--- config.mk ---
export PLATFORM = ihp-sg13g2
export DESIGN_NAME = debounce_array
export DESIGN_NICKNAME = d
export VERILOG_FILES = /design/src/rtl/debounce_pkg.sv /design/src/rtl/debounce_ch.sv /design/src/rtl/debounce_array.sv
export SDC_FILE = /design/constraint.sdc
export NUM_CORES = 1
export LEC_CHECK = 0
export ABC_AREA = 1
export BUFFER_PORTS_ARGS = -buffer_cell sg13g2_buf_2
export CAP_MARGIN = 20
export CORE_UTILIZATION = 55
export DETAILED_ROUTE_END_ITERATION = 12
export GPL_ROUTABILITY_DRIVEN = 0
export PLACE_DENSITY = 0.71
export SYNTH_ARGS = -nofsm -noshare
export SYNTH_HDL_FRONTEND = slang
export SYNTH_SLANG_ARGS = --single-unit
--- constraint.sdc ---
create_clock -name clk -period 4 [get_ports clk]
set_input_delay 0.2 -clock clk [delete_from_list [all_inputs] [get_ports clk]]
set_output_delay 0.2 -clock clk [all_outputs]
set_load 0.005 [all_outputs]
--- src/rtl/debounce_pkg.sv ---
// Shared types and helpers for the switch/button conditioner array.
// Holds the per-channel state encoding and width helpers used for counter sizing.
package debounce_pkg;

    typedef enum logic [1:0] {
        IDLE  = 2'd0,
        PRESS = 2'd1,
        HELD  = 2'd2
    } ch_state_e;

    // Counter width helper: never returns 0, so single-state counters still get one bit.
    function automatic int clog2_safe(input int v);
        return (v <= 2) ? 1 : $clog2(v);
    endfunction

    function automatic int max2(input int a, input int b);
        return (a > b) ? a : b;
    endfunction

endpackage

--- src/rtl/debounce_ch.sv ---
// One conditioned channel: 2-flop synchroniser, stable-time filter, press/hold/repeat FSM.
// Every tick is registered on the same edge that updates sw_out.
module debounce_ch
    import debounce_pkg::*;
#(
    parameter int FILTER_N = 20,
    parameter int HOLD_N   = 1000,
    parameter int REPEAT_N = 200
) (
    input  logic clk,
    input  logic reset,
    input  logic smp,
    input  logic raw,
    input  logic inv,
    output logic sw_out,
    output logic rise_tick,
    output logic fall_tick,
    output logic hold_tick,
    output logic rpt_tick
);

    localparam int FW = clog2_safe(FILTER_N + 1);
    localparam int HW = clog2_safe(max2(HOLD_N, REPEAT_N) + 1);
    localparam logic [FW-1:0] F_LOAD = FW'(FILTER_N - 1);
    localparam logic [HW-1:0] H_LAST = HW'(HOLD_N - 1);
    localparam logic [HW-1:0] R_LAST = HW'((REPEAT_N > 0) ? REPEAT_N - 1 : 0);
    localparam bit            RPT_EN = (REPEAT_N > 0);

    logic [1:0]    sync_pipe;
    logic          x;
    logic [FW-1:0] fcnt, fcnt_d;
    logic          commit;
    ch_state_e     state, state_d;
    logic [HW-1:0] hcnt, hcnt_d;
    logic          hold_d, rpt_d;

    assign x = sync_pipe[1] ^ inv;

    // A commit always flips sw_out, so x carries the new level whenever commit is set.
    always_comb begin
        fcnt_d = fcnt;
        commit = 1'b0;
        if (smp) begin
            if (x == sw_out) begin
                fcnt_d = F_LOAD;
            end else if (fcnt == '0) begin
                commit = 1'b1;
                fcnt_d = F_LOAD;
            end else begin
                fcnt_d = fcnt - 1'b1;
            end
        end
    end

    // A release commit is checked ahead of the hold/repeat terminal count, so it suppresses them.
    always_comb begin
        state_d = state;
        hcnt_d  = hcnt;
        hold_d  = 1'b0;
        rpt_d   = 1'b0;
        unique case (state)
            IDLE: begin
                if (commit && x) begin
                    state_d = PRESS;
                    hcnt_d  = '0;
                end
            end
            PRESS: begin
                if (commit) begin
                    state_d = IDLE;
                    hcnt_d  = '0;
                end else if (smp) begin
                    if (hcnt == H_LAST) begin
                        hold_d  = 1'b1;
                        hcnt_d  = '0;
                        state_d = HELD;
                    end else begin
                        hcnt_d = hcnt + 1'b1;
                    end
                end
            end
            HELD: begin
                if (commit) begin
                    state_d = IDLE;
                    hcnt_d  = '0;
                end else if (smp && RPT_EN) begin
                    if (hcnt == R_LAST) begin
                        rpt_d  = 1'b1;
                        hcnt_d = '0;
                    end else begin
                        hcnt_d = hcnt + 1'b1;
                    end
                end
            end
            default: begin
                state_d = IDLE;
                hcnt_d  = '0;
            end
        endcase
    end

    always_ff @(posedge clk or negedge reset) begin
        if (!reset) begin
            state <= IDLE;
        end else begin
            state <= state_d;
        end
    end

    always_ff @(posedge clk or negedge reset) begin
        if (!reset) begin
            sync_pipe <= '0;
            fcnt      <= F_LOAD;
            hcnt      <= '0;
            sw_out    <= 1'b0;
            rise_tick <= 1'b0;
            fall_tick <= 1'b0;
            hold_tick <= 1'b0;
            rpt_tick  <= 1'b0;
        end else begin
            sync_pipe <= {sync_pipe[0], raw};
            fcnt      <= fcnt_d;
            hcnt      <= hcnt_d;
            if (commit) begin
                sw_out <= x;
            end
            rise_tick <= commit & x;
            fall_tick <= commit & ~x;
            hold_tick <= hold_d;
            rpt_tick  <= rpt_d;
        end
    end

endmodule

--- src/rtl/debounce_array.sv ---
// N-channel switch conditioner: one shared sample-strobe prescaler feeding CH debounce_ch lanes.
// any_rise is a plain OR of the registered rise ticks, so it pulses in the same cycle.
module debounce_array
    import debounce_pkg::*;
#(
    parameter int            CH       = 4,
    parameter int            CLK_DIV  = 100_000,
    parameter int            FILTER_N = 20,
    parameter int            HOLD_N   = 1000,
    parameter int            REPEAT_N = 200,
    parameter logic [CH-1:0] INV_MASK = '0
) (
    input  logic          clk,
    input  logic          reset,
    input  logic [CH-1:0] sw_in,
    output logic [CH-1:0] sw_out,
    output logic [CH-1:0] rise_tick,
    output logic [CH-1:0] fall_tick,
    output logic [CH-1:0] hold_tick,
    output logic [CH-1:0] rpt_tick,
    output logic          any_rise
);

    localparam int            PW     = clog2_safe(CLK_DIV);
    localparam logic [PW-1:0] P_LOAD = PW'(CLK_DIV - 1);

    logic [PW-1:0] pcnt;
    logic          smp;

    assign smp = (pcnt == '0);

    always_ff @(posedge clk or negedge reset) begin
        if (!reset) begin
            pcnt <= P_LOAD;
        end else if (smp) begin
            pcnt <= P_LOAD;
        end else begin
            pcnt <= pcnt - 1'b1;
        end
    end

    generate
        for (genvar i = 0; i < CH; i++) begin : g_ch
            debounce_ch #(
                .FILTER_N(FILTER_N),
                .HOLD_N  (HOLD_N),
                .REPEAT_N(REPEAT_N)
            ) u_ch (
                .clk      (clk),
                .reset    (reset),
                .smp      (smp),
                .raw      (sw_in[i]),
                .inv      (INV_MASK[i]),
                .sw_out   (sw_out[i]),
                .rise_tick(rise_tick[i]),
                .fall_tick(fall_tick[i]),
                .hold_tick(hold_tick[i]),
                .rpt_tick (rpt_tick[i])
            );
        end
    endgenerate

    assign any_rise = |rise_tick;

endmodule

==> results.cfg, run 1 <==
[yosys]
yosysTopAreaCellShare = 0.529
synth_top_area_cell = dfrbpq_1
synth_area_um2 = 10500
avgSynthCellArea_um2 = 15.5
synth_cells = 677
ys_types = 31
ys_seq_area_frac = 0.529
synth_fp_nets = 683
synth.most_common_cell = nand2_1
synth_ff_type = dfrbpq_1
ys_top_cells_by_count = nand2_1, dfrbpq_1, inv_1, nor2_1, o21ai_1
synth_area_leaders = dfrbpq_1, nand2_1, inv_1
synth_warnings = 1
synth-seq-cells = 113

[status]
violations = max-fanout violations
status = complete, but fails checks

[place]
pre_cts_slack_ns = 1.23
place_inst = 701
placed_area_um2 = 10500
dp_hpwl_um = 11200
io_buffers = 26

[cts]
clockBufferDepth = 3
root_buffer = buf_4
clk_pin_slew_ns = 0.04
cts_sinks = 113
cts_tree = built
post-cts-setup-buffer-count = 0
h-tree-depth = 5
cts_made_buffers = 49
clk_latency_ns = 0.43

[sta]
max_freq_ghz = 0.352
finalCritPeriodShare = 0.710
setup_ws_ns = 1.16
finalHoldViolCount = 0
drv_fanout = 1
drv_slew = 0
tightest_slew_ns = 0.378
fin_crit_ns = 2.84
finalSetupViolCount = 0
slew_headroom = 0.849
rsz0062_at_grt = false
setup_tns_ns = 0
skew_ns = 0.0136

[layout]
final_layout_size_suffix_gt1_frac = 0.126
fin_area_um2 = 11500
final_cells = 769
nets = 762
num_antenna_cells = 0
area_delta_synth_final_pct = 10.1

[worst_setup_path]
crit_type = reg2reg
cp.arrival_ns = 3.15
startpoint_type = flop
critPathCaptureType = flop
cp_max_fo = 8
cp_data_required_time_ns = 4.31

[hold_path]
holdCritPathClass = in2async

[drt]
drc = 0
drt_first_iter_violations = 148
wl_um = 15200
avgRoutedWirePerCell_um = 19.8
first_pass_iters = 4
drtAntennaViolNets = 0
viasPerCell = 5.83
vias = 4480

[global_route]
grt.busiest_layer = Metal2
use_metal3 = 0.112
track_usage = 0.0718
grt_max_degree = 17
grt_overflow = 0
antenna_found_initial = 0
grt_pass1_wl_um = 26000
metal2_usage = 0.184
use_metal4 = 0
grt_pass1_vias = 4544

[die]
fp-row-count = 36
initial_core_util = 0.560
design.core.area_um2 = 18700
boundaryPins = 27
die_h_um = 173
die_width_um = 173
tap_cells = 0
dieArea_um2 = 29900

[pwr]
ir_drop_v = 0.00276
p_per_area_nw_per_um2 = 217
p_leak_uw = 0.509

[run]
max_cap_violations = 0
[metrics by stage]
step                      hold WS (ns)  utilization  total power (uW)
after floorplan                  0.184            -              1540
after global placement           0.186        0.563              1560
after detailed placement         0.184        0.563              1560
after CTS                       0.0116        0.617              2510
after global routing           0.00379        0.617              2580
final                           0.0191        0.617              2500
[per-layer routing]
layer | up-vias | routed length, um
Metal4 | 0 | 154
Metal3 | 42 | 6650
Metal2 | 2016 | 8390
Metal1 | 2422 | -
Metal5 | - | 0
[final timing paths]
path	startpoint	end	slack, ns	cells after the start
worst min-delay path	reset	g_ch[2].u_ch.hcnt[7]	0.02	1
worst max register to register	pcnt[0]	g_ch[0].u_ch.hcnt[7]	1.16	15
max in group asynchronous	reset	g_ch[3].u_ch.hcnt[9]	2.97	5
min in group clk	g_ch[2].u_ch.sync_pipe[0]	g_ch[2].u_ch.sync_pipe[1]	0.19	0
worst min register to register	g_ch[2].u_ch.sync_pipe[0]	g_ch[2].u_ch.sync_pipe[1]	0.19	0
worst max-delay path	pcnt[0]	g_ch[0].u_ch.hcnt[7]	1.16	15
[layout make-up]
cell class                      instances  area, um2
Fill cell                             954       7160
Sequential cell                       113       5540
Multi-Input combinational cell        442       4030
Clock buffer                           49        856
Timing Repair Buffer                   67        570
Inverter                               83        452
Clock inverter                         15       81.6
[power by group]
part / internal [uW] / switching (uW) / total (uW)
Clock: 604 / 343 / 948
Combinational: 7.81 / 18.4 / 26.2
Sequential: 1520 / 1.74 / 1520
[logic make-up after synthesis]
logic type | share of synthesized area
simple gates | 0.260
buf+inv | 0.0860
flops | 0.529
xor+xnor | 0.0513
compound gates | 0.0733
[sequential cells by signal, indices dropped and copies added, names as in the netlist]
register             flops
g_ch.u_ch.rise_tick      4
pcnt                    17
g_ch.u_ch.fall_tick      4
g_ch.u_ch.sw_out         4
g_ch.u_ch.hold_tick      4
g_ch.u_ch.fcnt          20
g_ch.u_ch.rpt_tick       4
g_ch.u_ch.sync_pipe      8
g_ch.u_ch.hcnt          40
g_ch.u_ch.state          8
[worst max-delay path, cell delays in order, from the launching register on]
cell and delay [ns]:
dfrbpq_1 0.21, nand2_2 0.09, nor3_2 0.17, nand4_1 0.31
nor3_2 0.20, nand4_1 0.34, nor4_2 0.38, buf_1 0.25
buf_1 0.17, nand3_1 0.11, a21oi_2 0.09, nand2_2 0.07
buf_1 0.15, inv_1 0.08, nand2_1 0.06, nand2_1 0.04
[layout by cell type (no fill, tap or decap), drive strengths merged, types with 16 or more instances in the layout]
cell type,count
a21oi,32
buf,112
dfrbpq,113
inv,98
nand2,151
nand3,33
nand4,16
nor2,52
nor2b,23
nor3,27
o21ai,36
xnor2,26
[what timing repair did]
action	CTS	global route
hold buffers	4	0
endpoints found under the hold margin	4	0
resized for setup	0	0
endpoints found under the setup margin	0	0
Note: power is estimated with default switching activity, not from simulation.
==> run 2, diff against run 1 <==
clock period = 2.8 ns   (was 4 ns; I/O delays follow)
==> results.cfg, run 2 (synthesized netlist as in run 1, its figures left out) <==
[layout]
num_antenna_cells = 0
final_layout_size_suffix_gt1_frac = 0.126
fin_area_um2 = 11500
finish.utilization = 0.617
top_register = g_ch.u_ch.hcnt
area_delta_synth_final_pct = 10.1
nets = 761
final_cell_mix = nand2_1, dfrbpq_1, inv_1
final_common_cell = nand2_1
largest_reg_flops = 40
largestRegisters = g_ch.u_ch.hcnt (40), g_ch.u_ch.fcnt (20), pcnt (17)
final_cells = 768

[place]
dp_hpwl_um = 11000
placed_area_um2 = 10500
io_buffers = 26
place_inst = 699

[run]
max_cap_violations = 0

[worst_setup_path]
crit_type = reg2reg
startpoint_type = flop
cp_data_required_time_ns = 3.10
cp.arrival_ns = 2.75
cp_max_fo = 8
critPathCaptureType = flop

[drt]
avgRoutedWirePerCell_um = 19.5
vias = 4411
viasPerCell = 5.74
wl_um = 15000
drc = 0
drt_first_iter_violations = 183
first_pass_iters = 4
drtAntennaViolNets = 0

[global_route]
antenna_found_initial = 0
grt_overflow = 0
grt_pass1_wl_um = 25600
track_usage = 0.0713
grt_max_degree = 17
grt_pass1_vias = 4421

[cts]
h-tree-depth = 5
cts_made_buffers = 49
root_buffer = buf_4
clockBufferDepth = 3
hold_buffers = 5
cts.repair.resized = 0
clk_latency_ns = 0.42
cts_sinks = 113
cts_tree = built
clk_pin_slew_ns = 0.04
post-cts-setup-buffer-count = 0

[pwr]
ir_drop_v = 0.00473
p_leak_uw = 0.509
p_per_area_nw_per_um2 = 309

[sta]
drv_fanout = 1
max_freq_ghz = 0.408
rsz0062_at_grt = false
setup_tns_ns = 0
finalSetupViolCount = 0
finalHoldViolCount = 0
finalCritPeriodShare = 0.876
tightest_slew_ns = 0.314
slew_headroom = 0.875
drv_slew = 0
skew_ns = 0.00750
fin_crit_ns = 2.45

[die]
die_h_um = 173
design.core.area_um2 = 18700
fp-row-count = 36
dieArea_um2 = 29900
initial_core_util = 0.560
die_width_um = 173
boundaryPins = 27
tap_cells = 0

[status]
status = complete, but fails checks
violations = max-fanout violations

[hold_path]
holdCritPathClass = in2reg
-- run 2: changes by cell type in the layout (fill, tap and decap cells not counted) --
| cell | change |
|---|---|
| buf_1 | -2 |
| dlygate4sd3_1 | +1 |
-- run 2: layer usage --
metal	track usage	wire, um	share of wire	up-vias
Metal5	0	26	0.0017	-
Metal4	0	239	0.016	4
Metal3	0.114	6740	0.45	63
Metal2	0.179	8000	0.53	1929
Metal1	-	-	-	2415
-- run 2: worst paths after layout --
check / start / endpoint / slack (ns) / depth (start not counted)
worst max register to register: pcnt[0] / g_ch[2].u_ch.hcnt[6] / 0.35 / 13
worst min-delay path: sw_in[0] / g_ch[0].u_ch.sync_pipe[0] / 0.18 / 2
worst min register to register: g_ch[2].u_ch.sync_pipe[0] / g_ch[2].u_ch.sync_pipe[1] / 0.19 / 0
worst max-delay path: pcnt[0] / g_ch[2].u_ch.hcnt[6] / 0.35 / 13
min in group asynchronous: reset / g_ch[0].u_ch.hcnt[5] / 0.32 / 2
max in group asynchronous: reset / g_ch[2].u_ch.rise_tick / 1.69 / 5
-- run 2: metrics by stage --
| stage | worst slack (ns) | power (uW) | hold slack [ns] |
|---|---|---|---|
| global placement | 0.531 | 2230 | 0.185 |
| CTS | 0.375 | 3590 | 0.157 |
| finish | 0.346 | 3560 | 0.181 |
| floorplan | 0.935 | 2200 | 0.172 |
| global route | 0.0416 | 3690 | 0.144 |
| detailed placement | 0.387 | 2230 | 0.185 |
-- run 2: critical path: stages, from the launching register on --
cell	delay (ns)
dfrbpq_1	0.21
nand2_2	0.09
nor3_2	0.17
nand4_1	0.29
nor3_2	0.18
nand4_1	0.19
nor4_2	0.29
inv_1	0.21
buf_1	0.17
nand2_1	0.08
nor2b_2	0.13
buf_1	0.17
nand3_1	0.11
nand2_1	0.05
-- run 2: cell type report --
cell class | instances | area, um2
fillers | 951 | 7160
flip-flops and latches | 113 | 5540
multi-input cells | 442 | 4030
clock buffers | 49 | 856
repair buffers | 66 | 572
inverters | 83 | 452
clock inverters | 15 | 81.6
-- run 2: power breakdown --
group,internal (uW),switching (uW),total [uW]
clock network,862,488,1350
logic,11.7,25.7,37.5
registers,2170,2.36,2180
==> run 3, diff against run 2 <==
BUFFER_PORTS_ARGS = not set   (was -buffer_cell sg13g2_buf_2)
DONT_BUFFER_PORTS = 1   (was not set)
PLACE_DENSITY = 0.69   (was 0.71)
==> results.cfg, run 3 (synthesized netlist as in run 1, its figures left out) <==
[sta]
tightest_slew_ns = 0.282
finalSetupViolCount = 0
skew_ns = 0.0161
setup_tns_ns = 0
finalCritPeriodShare = 0.843
slew_headroom = 0.888
drv_fanout = 2
drv_slew = 0
max_freq_ghz = 0.424
rsz0062_at_grt = false
fin_crit_ns = 2.36
finalHoldViolCount = 0

[layout]
fin_area_um2 = 11300
largestRegisters = g_ch.u_ch.hcnt (40), g_ch.u_ch.fcnt (20), pcnt (17)
num_antenna_cells = 0
final_cells = 734
final_common_cell = nand2_1
largest_reg_flops = 40
area_delta_synth_final_pct = 7.86
final_layout_size_suffix_gt1_frac = 0.102
top_register = g_ch.u_ch.hcnt
final_cell_mix = nand2_1, dfrbpq_1, inv_1
nets = 727

[drt]
first_pass_iters = 4
avgRoutedWirePerCell_um = 20.4
vias = 4302
wl_um = 15000
drc = 0
drt_first_iter_violations = 238
drtAntennaViolNets = 0
viasPerCell = 5.86

[die]
fp-row-count = 36
die_width_um = 173
design.core.area_um2 = 18700
initial_core_util = 0.560
dieArea_um2 = 29900
tap_cells = 0
boundaryPins = 27
die_h_um = 173

[pwr]
ir_drop_v = 0.00600
p_per_area_nw_per_um2 = 315
combPwrFrac = 0.009
p_leak_uw = 0.515
p_seq_frac = 0.612
power_switching_uw = 511
pwr-share-clk = 0.379
p_int_uw = 3040
switching_share = 0.144

[global_route]
grt_max_degree = 114
grt_pass1_vias = 4383
track_usage = 0.0703
grt_pass1_wl_um = 25400
grt_overflow = 0
antenna_found_initial = 0

[worst_setup_path]
cp.arrival_ns = 2.65
startpoint = pcnt[0]
timing.rr.start = pcnt[0]
r2r-end = g_ch[1].u_ch.hcnt[5]
critPathCaptureType = flop
crit_type = reg2reg
r2r_cells = 13
startpoint_type = flop
r2r_slack_ns = 0.44
cp_data_required_time_ns = 3.09
cp_max_fo = 8
critPathCapture = g_ch[1].u_ch.hcnt[5]

[place]
io_buffers = 0
placed_area_um2 = 10200
dp_hpwl_um = 10300
place_inst = 661

[status]
violations = max-fanout violations
status = complete, but fails checks

[cts]
cts_sinks = 113
clk_latency_ns = 0.43
cts.repair.resized = 0
root_buffer = buf_4
clockBufferDepth = 3
h-tree-depth = 5
cts_tree = built
cts_made_buffers = 49
clk_pin_slew_ns = 0.03

[hold_path]
holdCritPathClass = in2reg

[run]
max_cap_violations = 0
==> run 3: cell types whose count changed in the layout (fill, tap and decap cells not counted), sizes merged <==
cell,delta
buf,-34
==> run 3: area by class of cell <==
class                           count  area (um2)
Clock buffer                       49         856
Sequential cell                   113        5540
Multi-Input combinational cell    442        4030
Fill cell                         989        7400
Clock inverter                     15        81.6
Timing Repair Buffer               32         332
Inverter                           83         452
==> run 3: per-stage QoR <==
step           hold WS [ns]  worst slack [ns]  total power (uW)  utilization
2_1_floorplan         0.172             0.935              2200            -
3_3_place_gp          0.172             0.377              2200        0.546
3_5_place_dp          0.172             0.271              2200        0.546
4_1_cts              -0.129             0.230              3550        0.600
5_1_grt              0.0677             0.161              3670        0.604
6_report              0.113             0.439              3560        0.604
==> run 3: worst min-delay path by stage <==
stage,start,slack (ns),end,cells after the start
2_1_floorplan,sw_in[0],0.17,g_ch[0].u_ch.sync_pipe[0],0
4_1_cts,reset,-0.13,g_ch[0].u_ch.hcnt[1],0
5_1_grt,sw_in[0],0.07,g_ch[0].u_ch.sync_pipe[0],1
6_report,sw_in[1],0.11,g_ch[1].u_ch.sync_pipe[0],1
3_5_place_dp,sw_in[0],0.17,g_ch[0].u_ch.sync_pipe[0],0
3_3_place_gp,sw_in[0],0.17,g_ch[0].u_ch.sync_pipe[0],0
==> run 3: worst max-delay path: stages (launching register included) <==
cell and delay, ns:
dfrbpq_1 0.22, nand2_2 0.09, nor3_2 0.17, nand4_1 0.27
nor3_2 0.19, nand4_1 0.14, buf_2 0.12, nor4_2 0.18
buf_1 0.19, nand3_1 0.11, nand2_2 0.05, nand3b_1 0.18
buf_1 0.19, o21ai_1 0.12
==> run 3: power by group through the flow <==
stage / registers, uW / clock network (uW) / logic, uW
CTS: 2170 / 1370 / 9.73
floorplan: 2200 / 0 / 5.43
global placement: 2200 / 0 / 6.25
detailed placement: 2200 / 0 / 6.31
global route: 2170 / 1460 / 37.0
finish: 2180 / 1350 / 33.3
==> run 3: per-layer routing <==
layer | routed length, um | global-route usage
Metal5 | 0 | 0
Metal4 | 126 | 0
Metal3 | 6410 | 0.110
Metal2 | 8440 | 0.179
==> run 3: timing repair <==
| item | in CTS | in global routing |
|---|---|---|
| hold buffers | 4 | 2 |
| setup buffers | 0 | 3 |
| endpoints found under the setup margin | 0 | 29 |
| endpoints found under the hold margin | 117 | 113 |
